This run uses the ASAP7 PDK with modified .lib files. The gates' delay, capacitance and power values were changed, so the results differ from those of the original ASAP7. The other PDK files (.lef, .gds, wire RC) are unchanged.

**src/rtl/dual_issue_stage_pkg.sv**
```systemverilog
// Shared types for the SPU dual-issue decode stage.
package dual_issue_stage_pkg;

  typedef enum logic [3:0] {
    nop, lnop, a, ai, il, ila, fma,
    lqd, stqd, br, shlqbyi
  } opcode_t;

  typedef enum logic { EVEN, ODD } pipe_t;
  typedef enum logic { EMPTY, SECOND } state_t;

  localparam int RRR_W  = 4;
  localparam int RI18_W = 7;
  localparam int RI10_W = 8;
  localparam int RI16_W = 9;
  localparam int RR_W   = 11;

  localparam logic [RRR_W-1:0]  OPC_FMA  = 4'b1110;
  localparam logic [RI18_W-1:0] OPC_ILA  = 7'b0100001;
  localparam logic [RI10_W-1:0] OPC_AI   = 8'b00011100;
  localparam logic [RI10_W-1:0] OPC_LQD  = 8'b00110100;
  localparam logic [RI10_W-1:0] OPC_STQD = 8'b00100100;
  localparam logic [RI16_W-1:0] OPC_IL   = 9'b010000001;
  localparam logic [RI16_W-1:0] OPC_BR   = 9'b001100100;
  localparam logic [RR_W-1:0]   OPC_A    = 11'b00011000000;
  localparam logic [RR_W-1:0]   OPC_NOP  = 11'b01000000001;
  localparam logic [RR_W-1:0]   OPC_LNOP = 11'b00000000001;
  localparam logic [RR_W-1:0]   OPC_SHLQ = 11'b00111111100;

  localparam int SRC_RA = 3;
  localparam int SRC_RB = 2;
  localparam int SRC_RC = 1;
  localparam int SRC_RT = 0;

  typedef struct packed {
    opcode_t     op;
    pipe_t       pipe;
    logic        writes_rt;
    logic [3:0]  src_mask;
    logic [0:6]  ra;
    logic [0:6]  rb;
    logic [0:6]  rc;
    logic [0:6]  rt;
    logic [0:6]  I7;
    logic [0:9]  I10;
    logic [0:15] I16;
    logic [0:17] I18;
  } decoded_t;

  typedef struct packed {
    opcode_t     op;
    logic [0:6]  ra;
    logic [0:6]  rb;
    logic [0:6]  rc;
    logic [0:6]  rt;
    logic [0:6]  I7;
    logic [0:9]  I10;
    logic [0:15] I16;
    logic [0:17] I18;
  } slot_t;

  function automatic slot_t to_slot(decoded_t d);
    slot_t s;
    s.op  = d.op;
    s.ra  = d.ra;
    s.rb  = d.rb;
    s.rc  = d.rc;
    s.rt  = d.rt;
    s.I7  = d.I7;
    s.I10 = d.I10;
    s.I16 = d.I16;
    s.I18 = d.I18;
    return s;
  endfunction

  function automatic slot_t idle_slot(opcode_t op);
    slot_t s;
    s = '0;
    s.op = op;
    return s;
  endfunction

endpackage

```
**src/rtl/dual_issue_stage_instr_decode.sv**
```systemverilog
// Combinational SPU instruction decoder.
module instr_decode
  import dual_issue_stage_pkg::*;
(
  input  logic [0:31] instr,
  output decoded_t    dec
);

  always_comb begin
    dec = '0;
    dec.op = nop;
    dec.pipe = EVEN;
    unique case (1'b1)
      (instr[0:RRR_W-1] == OPC_FMA): begin
        dec.op = fma;
        dec.writes_rt = 1'b1;
        dec.src_mask = 4'b1110;
        dec.rt = instr[4:10];
        dec.rb = instr[11:17];
        dec.ra = instr[18:24];
        dec.rc = instr[25:31];
      end
      (instr[0:RI18_W-1] == OPC_ILA): begin
        dec.op = ila;
        dec.writes_rt = 1'b1;
        dec.I18 = instr[7:24];
        dec.rt = instr[25:31];
      end
      (instr[0:RI10_W-1] == OPC_AI),
      (instr[0:RI10_W-1] == OPC_LQD): begin
        dec.op = (instr[0:RI10_W-1] == OPC_AI) ? ai : lqd;
        dec.pipe = (instr[0:RI10_W-1] == OPC_AI) ? EVEN : ODD;
        dec.writes_rt = 1'b1;
        dec.src_mask = 4'b1000;
        dec.I10 = instr[8:17];
        dec.ra = instr[18:24];
        dec.rt = instr[25:31];
      end
      (instr[0:RI10_W-1] == OPC_STQD): begin
        dec.op = stqd;
        dec.pipe = ODD;
        dec.src_mask = 4'b1001;
        dec.I10 = instr[8:17];
        dec.ra = instr[18:24];
        dec.rt = instr[25:31];
      end
      (instr[0:RI16_W-1] == OPC_IL): begin
        dec.op = il;
        dec.writes_rt = 1'b1;
        dec.I16 = instr[9:24];
        dec.rt = instr[25:31];
      end
      (instr[0:RI16_W-1] == OPC_BR): begin
        dec.op = br;
        dec.pipe = ODD;
        dec.I16 = instr[9:24];
      end
      (instr[0:RR_W-1] == OPC_A): begin
        dec.op = a;
        dec.writes_rt = 1'b1;
        dec.src_mask = 4'b1100;
        dec.rb = instr[11:17];
        dec.ra = instr[18:24];
        dec.rt = instr[25:31];
      end
      (instr[0:RR_W-1] == OPC_SHLQ): begin
        dec.op = shlqbyi;
        dec.pipe = ODD;
        dec.writes_rt = 1'b1;
        dec.src_mask = 4'b1000;
        dec.I7 = instr[11:17];
        dec.ra = instr[18:24];
        dec.rt = instr[25:31];
      end
      (instr[0:RR_W-1] == OPC_LNOP): begin
        dec.op = lnop;
        dec.pipe = ODD;
      end
      (instr[0:RR_W-1] == OPC_NOP): begin
        dec.op = nop;
      end
      default: ;
    endcase
  end

endmodule

```
**src/rtl/dual_issue_stage.sv**
```systemverilog
// Dual-issue decode stage: routes an instruction pair to even/odd
// pipes, splitting the pair over two cycles on any hazard.
module dual_issue_stage
  import dual_issue_stage_pkg::*;
#(
  parameter opcode_t     NOP_EVEN = nop,
  parameter opcode_t     NOP_ODD  = lnop,
  parameter int unsigned PC_STEP  = 4
) (
  input  logic        clock,
  input  logic        reset,
  input  logic        instr_valid,
  input  logic [0:63] instr_pair,
  input  logic [0:31] pc_in,
  input  logic        flush,
  output logic        instr_ready,
  output opcode_t     ep_opcode,
  output opcode_t     op_opcode,
  output logic [0:6]  ra_ep_address,
  output logic [0:6]  rb_ep_address,
  output logic [0:6]  rc_ep_address,
  output logic [0:6]  rt_ep_address,
  output logic [0:6]  ra_op_address,
  output logic [0:6]  rb_op_address,
  output logic [0:6]  rt_op_address,
  output logic [0:6]  I7_ep,
  output logic [0:9]  I10_ep,
  output logic [0:15] I16_ep,
  output logic [0:17] I18_ep,
  output logic [0:6]  I7_op,
  output logic [0:9]  I10_op,
  output logic [0:15] I16_op,
  output logic [0:17] I18_op,
  output logic [0:31] PC_output
);

  decoded_t    da, db;
  state_t      state, state_n;
  slot_t       ep_q, op_q, ep_n, op_n;
  slot_t       held;
  logic        held_odd;
  logic [0:31] held_pc, pc_q, pc_n, pc_sel, pc_b;
  logic        raw, waw, hazard, accept;
  logic        unused_rc;

  instr_decode u_dec_a (.instr(instr_pair[0:31]),  .dec(da));
  instr_decode u_dec_b (.instr(instr_pair[32:63]), .dec(db));

  assign pc_b = pc_in + 32'(PC_STEP);

  always_comb begin
    raw = da.writes_rt &&
          ((db.src_mask[SRC_RA] && db.ra == da.rt) ||
           (db.src_mask[SRC_RB] && db.rb == da.rt) ||
           (db.src_mask[SRC_RC] && db.rc == da.rt) ||
           (db.src_mask[SRC_RT] && db.rt == da.rt));
    waw = da.writes_rt && db.writes_rt && da.rt == db.rt;
    hazard = (da.pipe == db.pipe) || raw || waw;
  end

  assign instr_ready = !reset && !flush && state == EMPTY;
  assign accept = instr_valid && instr_ready;

  always_ff @(posedge clock) begin
    if (reset) state <= EMPTY;
    else       state <= state_n;
  end

  always_comb begin
    state_n = state;
    if (flush || state == SECOND) state_n = EMPTY;
    else if (accept && hazard)    state_n = SECOND;
  end

  // Program order: A always lands first, B follows a cycle later on a split.
  always_comb begin
    ep_n = idle_slot(NOP_EVEN);
    op_n = idle_slot(NOP_ODD);
    pc_sel = pc_q;
    if (!flush) begin
      if (state == SECOND) begin
        if (held_odd) begin
          op_n = held;
          pc_sel = held_pc;
        end else begin
          ep_n = held;
        end
      end else if (accept) begin
        if (da.pipe == ODD) begin
          op_n = to_slot(da);
          pc_sel = pc_in;
        end else begin
          ep_n = to_slot(da);
        end
        if (!hazard) begin
          if (db.pipe == ODD) begin
            op_n = to_slot(db);
            pc_sel = pc_b;
          end else begin
            ep_n = to_slot(db);
          end
        end
      end
    end
    pc_n = (op_n.op == NOP_ODD) ? pc_q : pc_sel;
  end

  always_ff @(posedge clock) begin
    if (reset) begin
      ep_q     <= idle_slot(NOP_EVEN);
      op_q     <= idle_slot(NOP_ODD);
      pc_q     <= '0;
      held     <= idle_slot(NOP_EVEN);
      held_odd <= 1'b0;
      held_pc  <= '0;
    end else begin
      ep_q <= ep_n;
      op_q <= op_n;
      pc_q <= pc_n;
      if (accept && hazard) begin
        held     <= to_slot(db);
        held_odd <= (db.pipe == ODD);
        held_pc  <= pc_b;
      end
    end
  end

  assign ep_opcode     = ep_q.op;
  assign ra_ep_address = ep_q.ra;
  assign rb_ep_address = ep_q.rb;
  assign rc_ep_address = ep_q.rc;
  assign rt_ep_address = ep_q.rt;
  assign I7_ep         = ep_q.I7;
  assign I10_ep        = ep_q.I10;
  assign I16_ep        = ep_q.I16;
  assign I18_ep        = ep_q.I18;
  assign op_opcode     = op_q.op;
  assign ra_op_address = op_q.ra;
  assign rb_op_address = op_q.rb;
  assign rt_op_address = op_q.rt;
  assign I7_op         = op_q.I7;
  assign I10_op        = op_q.I10;
  assign I16_op        = op_q.I16;
  assign I18_op        = op_q.I18;
  assign PC_output     = pc_q;
  assign unused_rc     = ^op_q.rc;

endmodule

```
**config.mk**
```make
export PLATFORM = asap7
export DESIGN_NAME = dual_issue_stage
export DESIGN_NICKNAME = d
export VERILOG_FILES = /design/src/rtl/dual_issue_stage_pkg.sv /design/src/rtl/dual_issue_stage_instr_decode.sv /design/src/rtl/dual_issue_stage.sv
export SDC_FILE = /design/constraint.sdc
export NUM_CORES = 1
export LEC_CHECK = 0
export BC_NLDM_LIB_FILES = /design/modified/asap7sc7p5t_AO_RVT_FF_nldm_211120.lib /design/modified/asap7sc7p5t_INVBUF_RVT_FF_nldm_220122.lib /design/modified/asap7sc7p5t_OA_RVT_FF_nldm_211120.lib /design/modified/asap7sc7p5t_SIMPLE_RVT_FF_nldm_211120.lib /design/modified/asap7sc7p5t_SEQ_RVT_FF_nldm_220123.lib
export CAP_MARGIN = 40
export CORE_UTILIZATION = 60
export CORNER = BC
export CTS_CLUSTER_SIZE = 14
export DETAILED_ROUTE_END_ITERATION = 10
export DONT_BUFFER_PORTS = 1
export PLACE_DENSITY = 0.83
export SLEW_MARGIN = 20
export SYNTH_ARGS = -nofsm -noshare
export SYNTH_HDL_FRONTEND = slang
export SYNTH_SLANG_ARGS = --single-unit
export TNS_END_PERCENT = 10
```
**constraint.sdc**
```tcl
# times in ps, capacitances in fF
create_clock -name clock -period 930 [get_ports clock]
set_input_delay 232.5 -clock clock [delete_from_list [all_inputs] [get_ports clock]]
set_output_delay 232.5 -clock clock [all_outputs]
set_load 2 [all_outputs]
```
**asap7_excerpts/config.mk**
```make
# From asap7/config.mk (excerpt)
# The design's config.mk overrides what is set with ?=.
export DONT_USE_CELLS          = *x1p*_ASAP7* *xp*_ASAP7*
export DONT_USE_CELLS          += SDF* ICG*
export MIN_ROUTING_LAYER       ?= M2
export MIN_CLK_ROUTING_LAYER   ?= M4
export MAX_ROUTING_LAYER       ?= M7
```
**asap7_excerpts/tech.lef**
```lef
# From asap7/lef/asap7_tech_1x_201209.lef (excerpt)
LAYER M1
  TYPE ROUTING ;
  DIRECTION VERTICAL ;
  PITCH 0.036 ;
  WIDTH 0.018 ;
END M1
LAYER M2
  TYPE ROUTING ;
  DIRECTION HORIZONTAL ;
  WIDTH 0.018 ;
  PITCH 0.045 0.036 ;
END M2
LAYER M3
  TYPE ROUTING ;
  DIRECTION VERTICAL ;
  PITCH 0.036 ;
  WIDTH 0.018 ;
END M3
LAYER M4
  TYPE ROUTING ;
  DIRECTION HORIZONTAL ;
  PITCH 0.048 ;
  WIDTH 0.024 ;
END M4
LAYER M5
  TYPE ROUTING ;
  DIRECTION VERTICAL ;
  PITCH 0.048 ;
  WIDTH 0.024 ;
END M5
LAYER M6
  TYPE ROUTING ;
  DIRECTION HORIZONTAL ;
  PITCH 0.064 ;
  WIDTH 0.032 ;
END M6
LAYER M7
  TYPE ROUTING ;
  DIRECTION VERTICAL ;
  PITCH 0.064 ;
  WIDTH 0.032 ;
  TYPE ROUTING ;
  DIRECTION VERTICAL ;
END M7
# From asap7/lef/asap7sc7p5t_28_R_1x_220121a.lef (excerpt)
SITE asap7sc7p5t
  CLASS CORE ;
  SIZE 0.054 BY 0.270 ;
END asap7sc7p5t
```
**asap7_excerpts/setRC.tcl**
```tcl
# From asap7/setRC.tcl (excerpt)
# Resistance in kohm and capacitance in fF, per um of wire. Final timing uses extracted values instead.
set_layer_rc -layer M2 -resistance 4.62311E-02 -capacitance 1.84542E-01
set_layer_rc -layer M3 -resistance 3.63251E-02 -capacitance 1.53955E-01
set_layer_rc -layer M4 -resistance 2.03083E-02 -capacitance 1.89434E-01
set_layer_rc -layer M5 -resistance 1.93005E-02 -capacitance 1.71593E-01
set_layer_rc -layer M6 -resistance 1.18619E-02 -capacitance 1.76146E-01
set_layer_rc -layer M7 -resistance 1.25311E-02 -capacitance 1.47030E-01
set_wire_rc -signal -resistance 3.23151E-02 -capacitance 1.73323E-01
set_wire_rc -clock -resistance 5.13971E-02 -capacitance 1.44549E-01
```
**asap7_excerpts/modified/cells.lib**
```liberty
/* modified .lib: these are not the original PDK's values */
/* An excerpt, not the whole library; the values are the modified ones that the flow read. It holds,
   for a selection of cell families, the type with the most instances after synthesis of the first
   run. It also covers part of the worst setup path after layout of the first run. Some of that
   path's arcs have their delay table, with only the index points near the path's slews and loads.
   Of an arc's conditions, only those that set its delay on the path are kept. The other tables are
   samples, cut to their first index points. Units and nominal conditions, the same in each file,
   are given once. Everything else is left out. */
/* /design/modified/asap7sc7p5t_AO_RVT_FF_nldm_211120.lib (modified) */
library (asap7sc7p5t_AO_RVT_FF_nldm_211120) {
  delay_model : table_lookup;
  capacitive_load_unit (1,ff);
  leakage_power_unit : "1pW";
  time_unit : "1ps";
  voltage_unit : "1V";
  nom_voltage : 0.77;
  lu_table_template (delay_template_7x7_x1) {
    variable_1 : input_net_transition;
    variable_2 : total_output_net_capacitance;
  }
  power_lut_template (power_template_7x7_x1) {
    variable_1 : input_transition_time;
    variable_2 : total_output_net_capacitance;
  }
  cell (AO221x1_ASAP7_75t_R) {
    area : 0.1458;
    pin (Y) {
      direction : output;
      function : "(A1 * A2) + (B1 * B2) + (C)";
      max_capacitance : 46.08;
      timing () {
        related_pin : "B2";
        timing_sense : positive_unate;
        timing_type : combinational;
        when : "(A1 * !A2 * B1 * !C)";
        cell_rise (delay_template_7x7_x1) {
          index_1 ("80, 160, 320");
          index_2 ("1.44, 2.88, 5.76");
          values ( \
            "33.4202, 38.8006, 48.2671", \
            "39.7207, 45.2909, 54.9359", \
            "47.3243, 53.4675, 63.5434" \
          );
        }
      }
    }
    pin (A1) {
      direction : input;
      capacitance : 0.398542;
    }
    pin (A2) {
      direction : input;
      capacitance : 0.372561;
    }
    pin (B1) {
      direction : input;
      capacitance : 0.433531;
    }
    pin (B2) {
      direction : input;
      capacitance : 0.408565;
    }
    pin (C) {
      direction : input;
      capacitance : 0.406153;
    }
  }
  cell (AO32x1_ASAP7_75t_R) {
    area : 0.11664;
    leakage_power () {
      value : 83.4808;
    }
    pin (Y) {
      direction : output;
      function : "(A1 * A2 * A3) + (B1 * B2)";
      max_capacitance : 46.08;
      internal_power () {
        related_pin : "B2";
        when : "(!A1 * !A2 * !A3 * B1)";
        rise_power (power_template_7x7_x1) {
          index_1 ("5, 10, 20");
          index_2 ("0.72, 1.44");
          values ( \
            "0.106704, 0.110586", \
            "0.103668, 0.107278", \
            "0.100698, 0.102014" \
          );
        }
      }
    }
    pin (A1) {
      direction : input;
      capacitance : 0.422509;
    }
    pin (A2) {
      direction : input;
      capacitance : 0.357;
    }
    pin (A3) {
      direction : input;
      capacitance : 0.39326;
    }
    pin (B1) {
      direction : input;
      capacitance : 0.369291;
    }
    pin (B2) {
      direction : input;
      capacitance : 0.336748;
    }
  }
}
/* /design/modified/asap7sc7p5t_INVBUF_RVT_FF_nldm_220122.lib (modified) */
library (asap7sc7p5t_INVBUF_RVT_FF_nldm_211120) {
  lu_table_template (delay_template_7x7_x1) {
    variable_1 : input_net_transition;
    variable_2 : total_output_net_capacitance;
  }
  power_lut_template (power_template_7x7_x1) {
    variable_1 : input_transition_time;
    variable_2 : total_output_net_capacitance;
  }
  cell (BUFx2_ASAP7_75t_R) {
    area : 0.0729;
    leakage_power () {
      value : 121.77;
    }
    pin (Y) {
      direction : output;
      function : "A";
      max_capacitance : 92.16;
      internal_power () {
        related_pin : "A";
        rise_power (power_template_7x7_x1) {
          index_1 ("5, 10");
          index_2 ("1.44, 2.88, 5.76");
          values ( \
            "0.135184, 0.141353, 0.147901", \
            "0.131138, 0.13651, 0.142743" \
          );
        }
      }
    }
    pin (A) {
      direction : input;
      capacitance : 0.473174;
    }
  }
  cell (BUFx6f_ASAP7_75t_R) {
    area : 0.1458;
    pin (Y) {
      direction : output;
      function : "A";
      max_capacitance : 184.32;
      timing () {
        related_pin : "A";
        timing_sense : positive_unate;
        timing_type : combinational;
        cell_fall (delay_template_7x7_x1) {
          index_1 ("20, 40, 80");
          index_2 ("5.76, 11.52, 23.04");
          values ( \
            "24.4143, 28.0733, 34.6199", \
            "30.4965, 34.3251, 41.013", \
            "39.06, 43.1775, 50.0993" \
          );
        }
      }
    }
    pin (A) {
      direction : input;
      capacitance : 1.09319;
    }
  }
  cell (INVx1_ASAP7_75t_R) {
    area : 0.04374;
    leakage_power () {
      value : 34.247;
    }
    pin (Y) {
      direction : output;
      function : "!A";
      max_capacitance : 46.08;
      timing () {
        related_pin : "A";
        timing_sense : negative_unate;
        timing_type : combinational;
        cell_rise (delay_template_7x7_x1) {
          index_1 ("5, 10, 20");
          index_2 ("2.88, 5.76, 11.52");
          values ( \
            "13.4545, 22.7535, 41.3415", \
            "15.4835, 24.831, 43.3815", \
            "19.7714, 29.1238, 47.6154" \
          );
        }
      }
    }
    pin (A) {
      direction : input;
      capacitance : 0.663205;
    }
  }
}
/* /design/modified/asap7sc7p5t_OA_RVT_FF_nldm_211120.lib (modified) */
library (asap7sc7p5t_OA_RVT_FF_nldm_211120) {
  lu_table_template (delay_template_7x7_x1) {
    variable_1 : input_net_transition;
    variable_2 : total_output_net_capacitance;
  }
  cell (OA211x2_ASAP7_75t_R) {
    area : 0.11664;
    leakage_power () {
      value : 174.693;
    }
    pin (Y) {
      direction : output;
      function : "(A1 * B * C) + (A2 * B * C)";
      max_capacitance : 92.16;
    }
    pin (A1) {
      direction : input;
      capacitance : 0.541166;
    }
    pin (A2) {
      direction : input;
      capacitance : 0.570419;
    }
    pin (B) {
      direction : input;
      capacitance : 0.437017;
    }
    pin (C) {
      direction : input;
      capacitance : 0.447261;
    }
  }
  cell (OAI21x1_ASAP7_75t_R) {
    area : 0.11664;
    pin (Y) {
      direction : output;
      function : "(!A1 * !A2) + (!B)";
      max_capacitance : 46.08;
      timing () {
        related_pin : "A2";
        timing_sense : negative_unate;
        timing_type : combinational;
        cell_fall (delay_template_7x7_x1) {
          index_1 ("20, 40");
          index_2 ("5.76, 11.52");
          values ( \
            "18.1976, 28.9822", \
            "21.4573, 32.8566" \
          );
        }
      }
    }
    pin (A1) {
      direction : input;
      capacitance : 1.23921;
    }
    pin (A2) {
      direction : input;
      capacitance : 1.07892;
    }
    pin (B) {
      direction : input;
      capacitance : 1.37889;
    }
  }
}
/* /design/modified/asap7sc7p5t_SIMPLE_RVT_FF_nldm_211120.lib (modified) */
library (asap7sc7p5t_SIMPLE_RVT_FF_nldm_250407) {
  lu_table_template (delay_template_7x7) {
    variable_1 : input_net_transition;
    variable_2 : total_output_net_capacitance;
  }
  cell (AND3x1_ASAP7_75t_R) {
    area : 0.08748;
    cell_leakage_power : 103.172;
    leakage_power () {
      value : 103.172;
    }
    pin (Y) {
      direction : output;
      function : "(A * B * C)";
      max_capacitance : 46.08;
    }
    pin (A) {
      direction : input;
      capacitance : 0.712121;
    }
    pin (B) {
      direction : input;
      capacitance : 0.667567;
    }
    pin (C) {
      direction : input;
      capacitance : 0.703505;
    }
  }
  cell (AND5x1_ASAP7_75t_R) {
    area : 0.11664;
    pin (Y) {
      direction : output;
      function : "(A * B * C * D * E)";
      max_capacitance : 368.64;
      timing () {
        related_pin : "D";
        timing_sense : positive_unate;
        timing_type : combinational;
        cell_rise (delay_template_7x7) {
          index_1 ("20, 40, 80");
          index_2 ("5.76, 11.52");
          values ( \
            "54.9082, 74.3218", \
            "57.4937, 76.9732", \
            "61.232, 80.9159" \
          );
        }
      }
    }
    pin (A) {
      direction : input;
      capacitance : 0.616701;
    }
    pin (B) {
      direction : input;
      capacitance : 0.567933;
    }
    pin (C) {
      direction : input;
      capacitance : 0.566392;
    }
    pin (D) {
      direction : input;
      capacitance : 0.566041;
    }
    pin (E) {
      direction : input;
      capacitance : 0.610841;
    }
  }
  cell (NAND2x1_ASAP7_75t_R) {
    area : 0.08748;
    cell_leakage_power : 63.5298;
    leakage_power () {
      value : 63.5298;
    }
    pin (Y) {
      direction : output;
      function : "(!A) + (!B)";
      max_capacitance : 46.08;
      timing () {
        related_pin : "A";
        timing_sense : negative_unate;
        timing_type : combinational;
        cell_rise (delay_template_7x7) {
          index_1 ("5, 10, 20");
          index_2 ("0.72, 1.44");
          values ( \
            "11.9426, 15.0261", \
            "14.4667, 17.5686", \
            "18.9332, 22.624" \
          );
        }
      }
    }
    pin (A) {
      direction : input;
      capacitance : 0.895553;
    }
    pin (B) {
      direction : input;
      capacitance : 0.896856;
    }
  }
  cell (NOR2x1_ASAP7_75t_R) {
    area : 0.08748;
    cell_leakage_power : 57.3411;
    leakage_power () {
      value : 57.3411;
    }
    pin (Y) {
      direction : output;
      function : "(!A * !B)";
      max_capacitance : 46.08;
      timing () {
        related_pin : "A";
        timing_sense : negative_unate;
        timing_type : combinational;
        cell_rise (delay_template_7x7) {
          index_1 ("5, 10, 20");
          index_2 ("0.72, 1.44, 2.88");
          values ( \
            "6.38392, 8.16131, 11.6376", \
            "7.53061, 9.36473, 12.8585", \
            "9.00791, 11.1947, 15.0768" \
          );
        }
      }
    }
    pin (A) {
      direction : input;
      capacitance : 0.827974;
    }
    pin (B) {
      direction : input;
      capacitance : 0.839184;
    }
  }
  cell (OR3x1_ASAP7_75t_R) {
    area : 0.08748;
    cell_leakage_power : 72.0786;
    leakage_power () {
      value : 72.0786;
    }
    pin (Y) {
      direction : output;
      function : "(A) + (B) + (C)";
      max_capacitance : 46.08;
      timing () {
        related_pin : "A";
        timing_sense : positive_unate;
        timing_type : combinational;
        cell_fall (delay_template_7x7) {
          index_1 ("20, 40");
          index_2 ("0.72, 1.44");
          values ( \
            "32.6769, 36.4549", \
            "39.2691, 43.1753" \
          );
        }
      }
    }
    pin (A) {
      direction : input;
      capacitance : 0.516419;
    }
    pin (B) {
      direction : input;
      capacitance : 0.484418;
    }
    pin (C) {
      direction : input;
      capacitance : 0.510552;
    }
  }
  cell (XNOR2x2_ASAP7_75t_R) {
    area : 0.16038;
    pin (Y) {
      direction : output;
      function : "(A * B) + (!A * !B)";
      max_capacitance : 92.16;
      timing () {
        related_pin : "B";
        timing_sense : negative_unate;
        timing_type : combinational;
        when : "!A";
        cell_fall (delay_template_7x7) {
          index_1 ("10, 20, 40, 80");
          index_2 ("1.44, 2.88, 5.76");
          values ( \
            "40.9586, 45.076, 51.8342", \
            "43.9959, 48.1155, 54.8889", \
            "48.1981, 52.2798, 58.995", \
            "54.0805, 58.1314, 64.8747" \
          );
        }
      }
    }
    pin (A) {
      direction : input;
      capacitance : 0.85497;
    }
    pin (B) {
      direction : input;
      capacitance : 0.801329;
    }
  }
  cell (XOR2x2_ASAP7_75t_R) {
    area : 0.16038;
    cell_leakage_power : 258.661;
    leakage_power () {
      value : 258.661;
    }
    pin (Y) {
      direction : output;
      function : "(A * !B) + (!A * B)";
      max_capacitance : 92.16;
    }
    pin (A) {
      direction : input;
      capacitance : 0.786703;
    }
    pin (B) {
      direction : input;
      capacitance : 0.854575;
    }
  }
}
/* /design/modified/asap7sc7p5t_SEQ_RVT_FF_nldm_220123.lib (modified) */
library (asap7sc7p5t_SEQ_RVT_FF_nldm_220123) {
  lu_table_template (delay_template_7x7) {
    variable_1 : input_net_transition;
    variable_2 : total_output_net_capacitance;
  }
  power_lut_template (passive_power_template_7x1) {
    variable_1 : input_transition_time;
  }
  cell (DFFHQNx1_ASAP7_75t_R) {
    area : 0.2916;
    leakage_power () {
      value : 241.117;
    }
    pin (QN) {
      direction : output;
      function : "IQN";
      max_capacitance : 46.08;
      timing () {
        related_pin : "CLK";
        timing_sense : non_unate;
        timing_type : rising_edge;
        cell_rise (delay_template_7x7) {
          index_1 ("5, 10, 20");
          index_2 ("0.72, 1.44");
          values ( \
            "32.0672, 35.2319", \
            "33.5614, 36.6883", \
            "35.9971, 39.1638" \
          );
        }
      }
    }
    pin (CLK) {
      direction : input;
      capacitance : 0.495909;
      internal_power () {
        when : "(!D * !QN)";
        fall_power (passive_power_template_7x1) {
          index_1 ("5, 10, 20");
          values ( \
            "0.620447, 0.615439, 0.610982" \
          );
        }
      }
    }
    pin (D) {
      direction : input;
      capacitance : 0.590282;
    }
    ff (IQN,IQNN) {
      clocked_on : "CLK";
      next_state : "!D";
    }
  }
}
```
# results with the modified .lib
# After elaboration in Yosys (flattened, before gate mapping)
# Cells that the tools add are included.
# Widths: inputs -> output; s select.
[totals]
latchBits = 0
ram_bits = 0
mem_count = 0
romBits = 0
reg_bits = 308
wordCells = 146
in_bits = 100
out_inout_bits = 192
[classes]
n_eq_ne = 28
multipliers = 0
bitwise_logic = 3
div_mod_pow = 0
add_sub_neg = 1
shifts = 0
reduce_logical = 39
n_lt_le_gt_ge = 0
n_mux = 45
[op_table]
columns = ["cell", "count"]
rows = [
  ["$mux 83", 13],
  ["$mux 32", 6],
  ["$pmux 4 s9", 2],
  ["$pmux 11 s4", 1],
  ["$mux 7", 6],
  ["$mux 18", 2],
  ["$eq 7x7->1", 5],
  ["$add 32x3->32 const B", 1],
  ["$eq 8x6->1 const B", 4],
  ["$mux 16", 2],
  ["$pmux 7 s2", 2],
  ["$pmux 7 s4", 1],
  ["$reduce_or 7->1", 4],
  ["$eq 11x1->1 const B", 2],
  ["$eq 11x8->1 const B", 2],
  ["$eq 11x9->1 const B", 2],
  ["$mux 10", 2],
  ["$eq 9x7->1 const B", 2],
  ["$eq 9x8->1 const B", 2],
  ["$eq 8x5->1 const B", 2],
  ["$reduce_or 2->1", 8],
  ["$eq 7x6->1 const B", 2],
  ["$reduce_or 3->1", 4],
  ["$logic_and 1x1->1", 11],
  ["13 further kinds", 28],
]

# Logic depth before layout (Yosys ltp)
# Gate-level depths: netlist of the first run.
[depth]
word_depth = 18
depth_mapped = 19
ltp_nobuf = 14

# By module
# Synthesis of the first run repeated with hierarchy kept, for this count alone.
[hier_totals]
cells_unflattened = 2173
area_unflattened_um2 = 263.985
[modules_own_cells]
columns = ["mod", "cells_per_inst", "area_per_inst_um2", "seq_area_each_um2", "instances"]
rows = [
  ["dual_issue_stage", 1889, 237.800, 89.813, 1],
  ["instr_decode", 142, 13.093, 0.000, 2],
]

# Worst setup path before layout of the first run
# Ideal clock, no wire load.
[synth_path]
path_kind = "input to register"
from = "in instr_pair[6] (netlist bit)"
to = "reg op_q, in the netlist I16_op[12]"
setup_time_ps = 14.4
path_buffers = 5
arrival_ps = 698.6
stages = 18
setup_slack_ps = 217.1
required_ps = 915.6
path_cell_list = "BUFx2 > NOR2x1 > AND5x1 > AO22x1 > BUFx2 > OA31x2 > BUFx3 > XNOR2x2 > AND4x1 > OA211x2 > OR3x2 > OAI21x1 > AND2x4 > BUFx3 > AND3x1 > AO21x1 > AO32x1 > BUFx2"
[synth_via]
elab_chain_cells = 14
word_cells_on_any_way = 42
classes_between = "eq/ne (15); mux (10); reduce/logical (17)"
[synth_rtl]
columns = ["item", "line", "source"]
rows = [
  ["from (decl)", "dual_issue_stage.sv:13", "input logic [0:63] instr_pair,"],
  ["$eq 11x9->1, or another cell as far along", "dual_issue_stage_instr_decode.sv:66", "(instr[0:RR_W-1] == OPC_SHLQ): begin"],
  ["$reduce_or 7->1 (no source line)", "-", ""],
  ["$pmux 7 s2", "dual_issue_stage_instr_decode.sv:13", "unique case (1'b1)"],
  ["$eq 7x7->1 (on tied branches)", "dual_issue_stage.sv:53, dual_issue_stage.sv:54", ""],
  ["$logic_and 1x1->1 (on tied branches)", "dual_issue_stage.sv:53, dual_issue_stage.sv:54", ""],
  ["$logic_or 1x1->1", "dual_issue_stage.sv:53", "((db.src_mask[SRC_RA] && db.ra == da.rt) ||"],
  ["$logic_or 1x1->1", "dual_issue_stage.sv:54", "(db.src_mask[SRC_RB] && db.rb == da.rt) ||"],
  ["$logic_or 1x1->1", "dual_issue_stage.sv:55", "(db.src_mask[SRC_RC] && db.rc == da.rt) ||"],
  ["$logic_and 1x1->1", "dual_issue_stage.sv:52", "raw = da.writes_rt &&"],
  ["$logic_or 1x1->1 (2 in a row)", "dual_issue_stage.sv:58", "hazard = (da.pipe == db.pipe) || raw || waw;"],
  ["$mux 83 *", "dual_issue_stage.sv:95", "if (!hazard) begin"],
  ["$mux 83 *", "dual_issue_stage.sv:88", "end else if (accept) begin"],
  ["$mux 83 *", "dual_issue_stage.sv:81", "if (state == SECOND) begin"],
  ["to (signal assigned)", "dual_issue_stage.sv:111", "op_q <= idle_slot(NOP_ODD);"],
  ["to (signal assigned)", "dual_issue_stage.sv:118", "op_q <= op_n;"],
  ["to (decl)", "dual_issue_stage.sv:39", "slot_t ep_q, op_q, ep_n, op_n;"],
]
# Mark *: on every way between the ends. The rest lies on a longest branch, timed or not.
# A chain may end at the register's enable or synchronous reset.

# Final worst setup path of the first run
[layout_path]
from = "in instr_pair[3] (netlist bit)"
to = "reg pc_q, in the netlist PC_output[7]"
[layout_via]
elab_chain_cells = 18
word_cells_on_any_way = 52
classes_between = "eq/ne (17); mux (17); bitwise (1); reduce/logical (17)"
[layout_rtl]
columns = ["item", "line", "source"]
rows = [
  ["$eq 11x9->1, or another cell as far along", "dual_issue_stage_instr_decode.sv:66", ""],
  ["$reduce_or 7->1 (no source line)", "-", ""],
  ["$pmux 7 s2", "dual_issue_stage_instr_decode.sv:13", ""],
  ["$eq 7x7->1 (on tied branches)", "dual_issue_stage.sv:53, dual_issue_stage.sv:54", ""],
  ["$logic_and 1x1->1 (on tied branches)", "dual_issue_stage.sv:53, dual_issue_stage.sv:54", ""],
  ["$logic_or 1x1->1", "dual_issue_stage.sv:53", ""],
  ["$logic_or 1x1->1", "dual_issue_stage.sv:54", ""],
  ["$logic_or 1x1->1", "dual_issue_stage.sv:55", ""],
  ["$logic_and 1x1->1", "dual_issue_stage.sv:52", ""],
  ["$logic_or 1x1->1 (2 in a row)", "dual_issue_stage.sv:58", ""],
  ["$mux 83", "dual_issue_stage.sv:95", ""],
  ["$mux 83", "dual_issue_stage.sv:88", ""],
  ["$mux 83", "dual_issue_stage.sv:81", ""],
  ["$mux 83", "dual_issue_stage.sv:80", "if (!flush) begin"],
  ["$eq 4x1->1", "dual_issue_stage.sv:105", "pc_n = (op_n.op == NOP_ODD) ? pc_q : pc_sel;"],
  ["$not 1->1 (no source line)", "-", ""],
  ["$reduce_and 4->1 (no source line)", "-", ""],
  ["to (signal assigned)", "dual_issue_stage.sv:119", "pc_q <= pc_n;"],
  ["to (decl)", "dual_issue_stage.sv:42", "logic [0:31] held_pc, pc_q, pc_n, pc_sel, pc_b;"],
]
# Several ways; a longest one is shown, not always the timed one. The select of a mux whose other input is x is not followed.

# The excerpt's cells in the synthesized netlist of the first run
[synth_cell_usage]
columns = ["lib_cell", "count", "area_um2"]
rows = [
  ["INVx1", 333, 14.565],
  ["DFFHQNx1", 308, 89.813],
  ["BUFx2", 273, 19.902],
  ["AO32x1", 220, 25.661],
  ["AND3x1", 122, 10.673],
  ["OA211x2", 120, 13.997],
  ["NAND2x1", 94, 8.223],
  ["OR3x1", 46, 4.024],
  ["NOR2x1", 32, 2.799],
  ["AO221x1", 29, 4.228],
  ["AND5x1", 14, 1.633],
  ["XOR2x2", 12, 1.925],
  ["XNOR2x2", 11, 1.764],
  ["OAI21x1", 11, 1.283],
  ["BUFx6f", 10, 1.458],
  ["other types (27)", 446, 51.015],
  ["all cells", 2081, 252.963],
]

# Slew, load and delay along the final worst setup path of the first run
# Extracted parasitics: loads include the wires, and delays are computed at the effective capacitance, not at the whole load.
[layout_path_start]
path_kind = "input to register"
input_arrival_ps = 232.5
[layout_arcs]
columns = ["lib_cell", "arc", "edge_in_out", "input_wire_delay_ps", "in_slew_ps", "fanout", "output_load_fF", "arc_delay_ps", "out_arrival_ps"]
rows = [
  ["INVx1", "A to Y", "fall to rise", 0.9, 3.0, 13, 8.63, 30.7, 264.1],
  ["AND5x1", "D to Y", "rise to rise", 1.2, 68.0, 6, 3.92, 53.7, 318.9],
  ["AO221x1", "A1 to Y", "rise to rise", 0.5, 38.5, 18, 16.60, 81.9, 401.3],
  ["OA31x2", "A2 to Y", "rise to rise", 4.9, 125.9, 11, 10.65, 51.9, 458.1],
  ["XNOR2x2", "B to Y", "rise to fall", 0.6, 36.7, 1, 0.80, 45.7, 504.4],
  ["AND4x1", "D to Y", "fall to fall", 0.1, 11.5, 1, 0.69, 17.1, 521.5],
  ["OA211x2", "A1 to Y", "fall to fall", 0.1, 10.0, 2, 1.33, 21.8, 543.4],
  ["OR3x2", "A to Y", "fall to fall", 0.0, 10.1, 2, 2.13, 37.5, 580.9],
  ["OAI21x1", "A2 to Y", "fall to rise", 0.2, 17.8, 26, 20.95, 55.0, 636.0],
  ["AO221x1", "B2 to Y", "rise to rise", 7.2, 127.4, 2, 1.97, 39.1, 682.4],
  ["OAI21x1", "A2 to Y", "rise to fall", 0.1, 21.4, 11, 10.20, 25.3, 707.8],
  ["BUFx6f", "A to Y", "fall to fall", 0.4, 50.1, 13, 11.86, 35.5, 743.7],
  ["BUFx6f", "A to Y", "fall to fall", 1.1, 21.8, 13, 11.33, 27.2, 771.9],
  ["OR3x1", "A to Y", "fall to fall", 2.8, 21.2, 1, 0.56, 32.2, 806.9],
  ["OA211x2", "B to Y", "fall to fall", 0.0, 11.7, 1, 0.92, 25.0, 832.0],
]
[layout_capture]
arrival_ps = 832.1
required_ps = 1023.3
setup_slack_ps = 191.2

# results with the modified .lib
==> metrics, run 1 <==
status completed; H-tree Lvls 2; global-route wire length before repair 9.92 mm; measured slew at the worst slew-check pin around 240 ps; vias in the first global route 16800; wl on M2 1.96 mm; number of port buffers 0; Setup Fix Bufs, Post-CTS 0; CTS resizes 0; PD cells between 3000 and 4000 nW/um^2; Routed Antenna Nets 0; Internal Power ~600 uW; Seq pwr share 0.525; crit path max fanout 26; DR iter-0 viols roughly 700; CTS tree done; io pins 292; gpl congestion about 0.62; Worst EP required 1023 ps; sw power about 220 uW; post-DP HPWL 4.61 mm; Post-synth top flop DFFHQNx1; Chip Width approximately 23 um; via count 19600; Skew-Pair Late Insertion Delay 102 ps; CP Capture Type flip-flop; Tmin final roughly 740 ps; Syn Area/Cell between 0.1 and 0.15 sq um; Final Hold Fails 0; Sum Neg Setup Slack 0 ps; RSZ-0062 raised after global routing false; hold path cells 1; clock slew seen by the registers of the worst setup and hold paths ~15 ps; WP depth 15; relative slew slack 0.250; Root Driver BUFx4; Distinct cells, synth 42; M4 WL ~1.3 mm; routed wire length 6.85 mm; area growth from synthesis to layout -2.35%; layout cell share with drive strength beyond 1 0.252; routed wl M3 3.16 mm; critical-path cell list INVx1 -> AND5x1 -> AO221x1 -> OA31x2 -> XNOR2x2 -> AND4x1 -> OA211x2 -> OR3x2 -> OAI21x1 -> AO221x1 -> OAI21x1 -> BUFx6f -> BUFx6f -> OR3x1 -> OA211x2; Gate power share 0.080; final slew viol count 0; worst r2r path cells 9; die height roughly 23 um; hold_buf cts 0; Initial DRT Pass Iterations 4; Leak 0.225 uW; kind of critical path in2reg; TritonCTS Buffers between 40 and 50; top cells by area, synth DFFHQNx1 (36%), AO32x1 (10%), BUFx2 (7.9%), INVx1 (5.8%), OA211x2 (5.5%); Max clock buf depth 3; Seq/Total Area, Yosys 0.355; slowest stage delay, CP approximately 82 ps; top-area cell type share of the netlist area 0.355; Yosys warnings 1; Mapped Area about 250 sq um; n_diodes 0; Max Freq 1350 MHz; leading area contributor after synthesis DFFHQNx1; num rows 75; Pwr Total 834 uW; initial core utilization 0.610; syn_nets roughly 2200; skew final between 8 and 9 ps; Die ar. about 510 sq um; GR Overflow Total 0; CP Buf/Inv Count 3; max_cap viols 0; #FFs+latches synth roughly 310; Worst Hold Class reg2reg; gr usage total 0.156; Max VDD drop between 1 and 1.5 mV; Synth async-reset ratio 0; Critical Path Source Type input port; final period utilization 0.794; WP data arrival 832 ps; Net Sw Frac 0.268; critical path's slowest cell AO221x1; Clk pwr share 0.394; hold slack roughly 36 ps; Sink Count 308; # setup viols final 0; filler cell count roughly 2100; largest net degree at the start of global routing ~130; Nets around 1900; crit-path leading delay family compound AO/OA/AOI/OAI gates; DR WL/cell ~3.4 um; Syn Inst Count roughly 2100; routed vias/inst just under 10; Core ar. 414 sq um; DRC viols 0
## routing by layer
metal  vias up  GRT usage  part of all wire
M1        6781          -                 -
M2       10000      0.323              0.29
M3        2340      0.307              0.46
M4         411     0.0814              0.19
M5           9     0.0518             0.059
M6           0          0           0.00073
M7           -          0                 0
## worst reg2reg max path, delay by kind of cell, from the launching register on
family          cells  stage delay [ps]
flops               1              101
simple gates        2              118
buf+inv             3              120
compound gates      4              137
## power by group through the flow
stage	Sequential [uW]	Combinational [uW]	Clock, uW
finish	438	67.1	329
global route	438	69.4	346
CTS	438	65.8	329
detailed placement	453	65.5	0
global placement	453	63.9	0
floorplan	452	67.2	0
## flip-flops by register name (all words and copies together) (netlist names), 10 cells and up
signal and flops:
held 83, PC_output 32, held_pc 32, I18_ep 18
I18_op 18, I16_ep 16, I16_op 16, I10_ep 10
I10_op 10
## cells by family (layout without fill, tap and decap cells)
| logic type | after synthesis | after routing | share of synthesized area |
|---|---|---|---|
| xor gates and xnor gates | 25 | 25 | 0.0160 |
| and+or+nand+nor | 479 | 479 | 0.175 |
| AOI/OAI and AO/OA | 622 | 622 | 0.301 |
| DFF | 308 | 308 | 0.355 |
| buffers and inverters | 647 | 427 | 0.153 |
## cells in the final DEF (no fill, tap or decap), types with 3 or more instances in the layout
cell type,Yosys,layout
AOI21x1,17,17
AND2x2,80,80
BUFx4,0,11
NAND3x1,3,3
AO31x2,21,21
AOI221x1,3,3
AOI22x1,4,4
AND5x1,14,14
OA21x2,63,63
DFFHQNx1,308,308
AND3x1,122,121
BUFx4f,0,11
INVx2,2,10
AO32x1,220,220
BUFx3,29,12
OA31x2,18,18
NOR2x1,32,32
OAI21x1,11,11
AOI211x1,10,10
NAND2x1,94,94
OAI22x1,3,3
BUFx8,0,37
XOR2x2,12,12
OR4x1,15,15
OR2x2,32,32
AO221x1,29,29
OR3x1,46,46
NAND2x2,3,3
AO21x1,75,75
OR3x2,3,3
XNOR2x2,11,11
AO22x1,22,22
OA211x2,120,120
INVx1,333,332
BUFx16f,0,5
AO222x2,4,4
BUFx6f,10,6
OR5x1,6,6
AND4x1,23,23
## synth_stat cells, types with 11 or more instances
library cell  number
AND5x1            14
AND3x1           122
AO221x1           29
OA31x2            18
OAI21x1           11
AND4x1            23
OA211x2          120
AO32x1           220
OR4x1             15
BUFx3             29
AO21x1            75
AO22x1            22
DFFHQNx1         308
XNOR2x2           11
XOR2x2            12
INVx1            333
OA21x2            63
AO31x2            21
NOR2x1            32
AND2x2            80
NAND2x1           94
AOI21x1           17
OR2x2             32
OR3x1             46
BUFx2            273
## cell type report
type                            count  area (sq um)  area share
Sequential cell                   308          89.8       0.364
Clock buffer                       60          9.32      0.0377
Tap cell                          150          4.37      0.0177
Inverter                          335          14.7      0.0596
Multi-Input combinational cell   1126           125       0.504
Clock inverter                      8         0.467     0.00189
Timing Repair Buffer               24          3.76      0.0152
## worst paths after layout
kind	start	endpoint	slack [ps]
max	instr_pair[3]	PC_output[7]$_SDFFE_PP0P_	191
min	held[54]$_SDFFE_PP0P_	rt_ep_address[3]$_SDFF_PP0_	36
min reg2reg	held[54]$_SDFFE_PP0P_	rt_ep_address[3]$_SDFF_PP0_	36
max reg2reg	state$_SDFFE_PP0P_	PC_output[7]$_SDFFE_PP0P_	451
## metrics by stage
step                      area [sq um]  setup WS, ps  utilization  instances
final                              247           191        0.596       2011
after detailed placement           236           108        0.570       1940
after global placement             235           110        0.567       1934
after global routing               247           195        0.596       2011
after CTS                          246           217        0.594       2008
after floorplan                    253           217            -       2081
No activity file was read; power rests on OpenSTA's default activity.
==> run 2, diff against run 1 <==
- ABC_AREA: unset -> 1
- clock period: 930 -> 760 ps (I/O delays scaled with it)
# results with the modified .lib
==> run 2 against run 1 <==
Effect of this change: non-clock buffer count grew 6; die area grew 4.6%; cell area increased by 10%; hold slack got worse by 3.9 ps; synthesized cell count grew 7.4%; wire length rose by 0.77%; global-route usage down 0.29 points; critical path depth increased by 8; worst setup slack lost 85 ps; count of clock-buffer cells in the layout up 5.
==> metrics, run 2 <==
Synth async-reset ratio 0 (unchanged); Critical Path Source Type input port (unchanged); hold_buf cts 0 (unchanged); Core ar. 437 sq um (was 414 sq um); H-tree Lvls 2 (unchanged); Worst Hold Class reg2reg (unchanged); Tmin final roughly 650 ps; Distinct cells, synth 37 (was 42); Skew-Pair Late Insertion Delay 103 ps (was 102 ps); GR Overflow Total 0 (unchanged); max_cap viols 0 (unchanged); io pins 292 (unchanged); Seq/Total Area, Yosys 0.338 (was 0.355); final period utilization 0.861; M4 WL 1.07 mm (was 1.32 mm); post-DP HPWL 5.03 mm (was 4.61 mm); Initial DRT Pass Iterations 4 (unchanged); skew final 5.87 ps (was 8.63 ps); die height 23.0 um (was 22.5 um); top cells by area, synth DFFHQNx1 (34%), NOR2x1 (11%), INVx1 (6.9%), OA21x2 (5.6%), OAI22x1 (5.2%) (was DFFHQNx1 (36%), AO32x1 (10%), BUFx2 (7.9%), INVx1 (5.8%), OA211x2 (5.5%)); Max clock buf depth 3 (unchanged); syn_nets 2334 (was 2181); area growth from synthesis to layout 2.45% (was -2.35%); CP Capture Type flip-flop (unchanged); layout cell share with drive strength beyond 1 0.168 (was 0.252); top-area cell type share of the netlist area 0.338 (was 0.355); measured slew at the worst slew-check pin 231 ps (was 240 ps); reg2reg setup slack 312 ps (was 451 ps); Routed Antenna Nets 0 (unchanged); DR iter-0 viols 425 (was 708); number of port buffers 0 (unchanged); wl on M2 2.15 mm (was 1.96 mm); routed wl M3 3.22 mm (was 3.16 mm); routed vias/inst 8.13 (was 9.73); Max Freq around 1500 MHz; count leader, synth INVx1 (unchanged); # setup viols final 0 (unchanged); global-route wire length before repair 10.1 mm (was 9.92 mm); WP data arrival 742 ps (was 832 ps); critical path's slowest cell BUFx16f (was AO221x1); status completed (unchanged); slowest stage delay, CP 60 ps (was 82 ps); Final Util 0.623 (was 0.596); final slew viol count 0 (unchanged); filler cell count 2194 (was 2092); max FFs per register 83 (unchanged); Root Driver BUFx4 (unchanged); Nets 2264 (was 1936); n_diodes 0 (unchanged); commonest non-fill, non-tap cell in the layout INVx1 (unchanged); kind of critical path in2reg (unchanged); hold slack 32.3 ps (was 36.2 ps); Setup Fix Bufs, Post-CTS 0 (unchanged); most frequent CP cell NOR2x1; via count 19100 (was 19600); #FFs+latches synth 308 (unchanged); critical-path cell list INVx2 -> NOR2x1 -> NAND2x2 -> NOR3x1 -> NOR2x2 -> OAI21x1 -> NOR2x1 -> NOR2x1 -> NOR3x1 -> NOR2x1 -> NOR2x1 -> OAI21x1 -> NOR2x1 -> NOR2x1 -> OAI21x1 -> AOI21x1 -> OAI21x1 -> NAND2x2 -> BUFx6f -> BUFx16f -> BUFx16f -> AO21x1 -> AOI21x1 (was INVx1 -> AND5x1 -> AO221x1 -> OA31x2 -> XNOR2x2 -> AND4x1 -> OA211x2 -> OR3x2 -> OAI21x1 -> AO221x1 -> OAI21x1 -> BUFx6f -> BUFx6f -> OR3x1 -> OA211x2); top cells by count, synth INVx1 (419), NOR2x1 (338), DFFHQNx1 (308), OA21x2 (147), AO21x1 (128) (was INVx1 (333), DFFHQNx1 (308), BUFx2 (273), AO32x1 (220), AND3x1 (122)); CTS tree done (unchanged); Max VDD drop 2.28 mV (was 1.38 mV); DR WL/cell 2.94 um (was 3.41 um); largest net degree at the start of global routing 137 (was 134); CTS resizes 0 (unchanged); Syn Inst Count 2234 (was 2081); TritonCTS Buffers 41 (unchanged); DRC viols 0 (unchanged); Sink Count 308 (unchanged); initial core utilization 0.608 (was 0.610); commonest cells after routing, fill and taps aside INVx1 (415), NOR2x1 (337), DFFHQNx1 (307), OA21x2 (147), AO21x1 (128) (was INVx1 (332), DFFHQNx1 (308), AO32x1 (220), AND3x1 (121), OA211x2 (120)); RSZ-0062 raised after global routing false (unchanged); Worst EP required 848 ps (was 1023 ps); vias in the first global route 17400 (was 16800); relative slew slack 0.279 (was 0.250); crit path max fanout 63 (was 26); num rows 77 (was 75); PD cells 3880 nW/um^2 (was 3380 nW/um^2); leading area contributor after synthesis DFFHQNx1 (unchanged); Mapped Area 266 sq um (was 253 sq um); gpl congestion 0.644 (was 0.622); Leak 0.234 uW (was 0.225 uW); routed wire length 6.91 mm (was 6.85 mm); Sum Neg Setup Slack 0 ps (unchanged); gr usage total 0.153 (was 0.156); Chip Width 23.0 um (was 22.5 um); Yosys warnings 1 (unchanged); Final Hold Fails 0 (unchanged); Syn Area/Cell 0.119 sq um (was 0.122 sq um); Biggest register held (unchanged); Die ar. 531 sq um (was 508 sq um); clock slew seen by the registers of the worst setup and hold paths 15 ps (about the same); Post-synth top flop DFFHQNx1 (unchanged)
[run 2: cell count changes in the layout (fill, tap and decap cells not counted), sizes merged, moves of 84 or more]
cell / previous run / this run
INV: 343 / 447
AO32: 220 / 0
OA21: 63 / 147
OAI21: 11 / 113
OAI22: 3 / 95
OA211: 120 / 19
NOR2: 32 / 353
[run 2: area by class of cell]
| class | instances | area [sq um] | share of cell area |
|---|---|---|---|
| sequential | 308 | 89.8 | 0.330 |
| clock buffer | 65 | 9.45 | 0.0347 |
| tap | 154 | 4.49 | 0.0165 |
| timing repair buffer | 30 | 3.91 | 0.0144 |
| clock inverter | 11 | 0.700 | 0.00257 |
| multi-input combinational | 1347 | 144 | 0.530 |
| inverter | 436 | 19.4 | 0.0714 |
[run 2: power by group]
part	switching (uW)	leakage, uW	total, uW	internal (uW)
Clock	222	0.0114	407	186
Sequential	11.1	0.0810	546	535
Combinational	69.8	0.142	104	33.7
Total	303	0.234	1060	754
[run 2: critical path, delay by kind of cell]
family                 cells  cell delay [ps]
AOI/OAI and AO/OA          7              142
and+or+nand+nor           12              193
buffers and inverters      4              133
[run 2: kinds of logic (layout without fill, tap and decap cells)]
kind of cell           Yosys count  count (layout)  synth area share
buffers and inverters          579             542             0.119
AND/OR/NAND/NOR                666             666             0.245
flip-flops                     308             308             0.338
XOR/XNOR                        22              22            0.0133
AO/OA/AOI/OAI                  659             659             0.284
[run 2: final timing paths]
path                                            from                     to  depth (start not counted)
worst min register to register  held[8]$_SDFFE_PP0P_   I18_op[9]$_SDFF_PP0_                          1
worst min-delay path            held[8]$_SDFFE_PP0P_   I18_op[9]$_SDFF_PP0_                          1
worst max-delay path                  instr_pair[36]  held[64]$_SDFFE_PP0P_                         23
worst max register to register    state$_SDFFE_PP0P_  held[64]$_SDFFE_PP0P_                          7
[run 2: per-stage QoR]
stage | total power (uW) | std cells | cell area (sq um) | setup slack (ps)
after detailed placement | 665 | 2272 | 261 | 88.7
after floorplan | 658 | 2234 | 266 | 185
after global placement | 664 | 2271 | 261 | 94.0
final | 1060 | 2351 | 272 | 106
after CTS | 1060 | 2348 | 271 | 200
after global routing | 1090 | 2351 | 272 | 119
[run 2: routing by layer]
layer	part of all wire	up-vias	GRT usage
M5	0.068	6	0.0638
M7	0.00058	-	0
M3	0.47	1680	0.300
M1	-	7051	-
M6	0	2	0
M2	0.31	10000	0.321
M4	0.15	338	0.0666
==> run 3, diff against run 2 <==
- CORE_ASPECT_RATIO: unset -> 0.75
- CTS_CLUSTER_SIZE: 14 -> 10
# results with the modified .lib
==> run 3 against run 2 <==
Effect of this change: first-iteration DRC count fell by 20%; core utilization is 0.14 points lower; cell count decreased by 2.6%; maximum frequency increased by 2.6%; sequential power barely moved; worst setup slack better by 16 ps; clock power is 22% higher; via count is 0.56% higher; cell area up 0.21%; count of clock-buffer cells in the layout decreased by 25; flip-flop and latch count did not move.
==> metrics, run 3 (synthesized netlist as in run 2, its figures left out) <==
vias in the first global route 17000 (was 17400); reg-to-reg critical path startpoint state$_SDFFE_PP0P_ (unchanged); Post-DP Area 260 sq um (was 261 sq um); DR iter-0 viols 338 (was 425); Skew-Pair Late Insertion Delay 93 ps (was 103 ps); initial core utilization 0.606 (was 0.608); max FFs per register 83 (unchanged); Die ar. 532 sq um (was 531 sq um); final slew viol count 0 (unchanged); commonest cells after routing, fill and taps aside INVx1 (415), NOR2x1 (337), DFFHQNx1 (307), OA21x2 (147), AO21x1 (128) (unchanged); skew final 8.99 ps (was 5.87 ps); Routed Antenna Nets 0 (unchanged); Initial DRT Pass Iterations 7 (was 4); routed wire length 6.79 mm (was 6.91 mm); Core ar. 439 sq um (was 437 sq um); final period utilization 0.839 (was 0.861); number of port buffers 0 (unchanged); Worst Setup EP held_pc[7]$_SDFFE_PP0P_ (was held[64]$_SDFFE_PP0P_); # setup viols final 0 (unchanged); CTS tree done (unchanged); filler cell count 2155 (was 2194); io pins 292 (unchanged); crit path max fanout 70 (was 63); max_cap viols 0 (unchanged); Final Hold Fails 0 (unchanged); Max clock buf depth 3 (unchanged); worst r2r dst held_pc[7]$_SDFFE_PP0P_ (was held[64]$_SDFFE_PP0P_); Biggest register held (unchanged); Critical Path Source instr_pair[34] (was instr_pair[36]); DRC viols 0 (unchanged); TritonCTS Buffers 36 (was 41); post-DP HPWL 4.91 mm (was 5.03 mm); Final Worst Setup Slack 122 ps (was 106 ps); Leak 0.237 uW (was 0.234 uW); kind of critical path in2reg (unchanged); gpl congestion 0.659 (was 0.644); via count 19200 (was 19100); layout cell share with drive strength beyond 1 0.153 (was 0.168); routed vias/inst 8.39 (was 8.13); RSZ-0062 raised after global routing false (unchanged); Nets 2253 (was 2264); Chip Width 26.3 um (was 23.0 um); n_diodes 0 (unchanged); reg2reg setup slack 330 ps (was 312 ps); num rows 67 (was 77); largest net degree at the start of global routing 137 (unchanged); Tmin final 638 ps (was 654 ps); Worst Hold Launch held[42]$_SDFFE_PP0P_ (was held[8]$_SDFFE_PP0P_); commonest non-fill, non-tap cell in the layout INVx1 (unchanged); relative slew slack 0.369 (was 0.279); GR Overflow Total 0 (unchanged); Critical Path Source Type input port (unchanged); worst r2r path cells 6 (was 7); Sink Count 308 (unchanged); Worst EP required 834 ps (was 848 ps); measured slew at the worst slew-check pin 202 ps (was 231 ps); status completed (unchanged); H-tree Lvls 2 (unchanged); Root Driver BUFx8 (was BUFx4); area growth from synthesis to layout 2.67% (was 2.45%); CTS resizes 0 (unchanged); global-route wire length before repair 9.97 mm (was 10.1 mm); Max Freq 1570 MHz (was 1530 MHz); Worst Hold Class reg2reg (unchanged); gr usage total 0.150 (was 0.153); Final Instance Area 273 sq um (was 272 sq um); Max VDD drop 1.92 mV (was 2.28 mV); hold_buf cts 0 (unchanged); DP Worst Slack 73.2 ps (was 88.7 ps); clock slew seen by the registers of the worst setup and hold paths 11 ps (was 15 ps); die height 20.2 um (was 23.0 um); Setup Fix Bufs, Post-CTS 0 (unchanged); DR WL/cell 2.96 um (was 2.94 um); cell count after placement 2246 (was 2272); WP data arrival 712 ps (was 742 ps); CP Capture Type flip-flop (unchanged); PD cells 4210 nW/um^2 (was 3880 nW/um^2); Sum Neg Setup Slack 0 ps (unchanged); final std cells w/o fill 2290 (was 2351)
## run 3: cell count changes in the layout (fill, tap and decap cells not counted), sizes merged
cell	before	now
BUF	95	64
CKINVDC	0	1
INV	447	436
## run 3: area by class of cell
class	instances	area, sq um	area share
Clock inverter	1	0.350	0.00128
Tap cell	134	3.91	0.0143
Sequential cell	308	89.8	0.329
Inverter	436	19.4	0.0713
Clock buffer	40	11.6	0.0427
Timing Repair Buffer	24	3.21	0.0118
Multi-Input combinational cell	1347	144	0.529
## run 3: worst max-delay path, stage by stage
cell and delay (ps):
INVx2 6, NOR2x1 7, INVx1 8, NOR2x1 12, INVx1 69, OAI21x1 18
NOR2x1 19, AOI21x1 22, NOR3x1 13, NOR2x1 10, NOR2x1 10, OAI21x1 11
NOR2x1 9, NOR2x1 10, OAI21x1 9, AOI21x1 12, OAI21x1 34, NAND2x2 24
BUFx6f 53, BUFx16f 49, AO21x1 42, AOI21x1 11
## run 3: layer usage
metal / global-route usage / vias up / routed length (um)
M2: 0.330 / 10000 / 2230
M7: 0 / - / 0
M6: 0.00456 / 0 / 20
M4: 0.0827 / 292 / 1210
M1: - / 6999 / -
M5: 0.0452 / 18 / 345
M3: 0.278 / 1875 / 2980
## run 3: worst min-delay path by stage
stage,depth (start not counted),slack (ps),endpoint
3_5_place_dp,1,33,rc_ep_address[1]$_SDFF_PP0_
2_1_floorplan,1,32,rc_ep_address[0]$_SDFF_PP0_
6_report,1,29,I10_ep[1]$_SDFF_PP0_
5_1_grt,1,30,I10_ep[1]$_SDFF_PP0_
3_3_place_gp,1,33,rc_ep_address[5]$_SDFF_PP0_
4_1_cts,1,28,I18_op[3]$_SDFF_PP0_
## run 3: through the flow
step	util	hold slack [ps]	total power, uW
finish	0.622	29.3	1150
global route	0.622	30.2	1170
CTS	0.620	27.6	1150
detailed placement	0.592	33.0	665
global placement	0.592	33.0	664
floorplan	-	31.7	658
## run 3: power breakdown
part / switching [uW] / internal (uW) / total (uW)
sequential: 11.4 / 537 / 548
combinational: 70.1 / 33.6 / 104
clock: 238 / 259 / 497
total: 320 / 830 / 1150
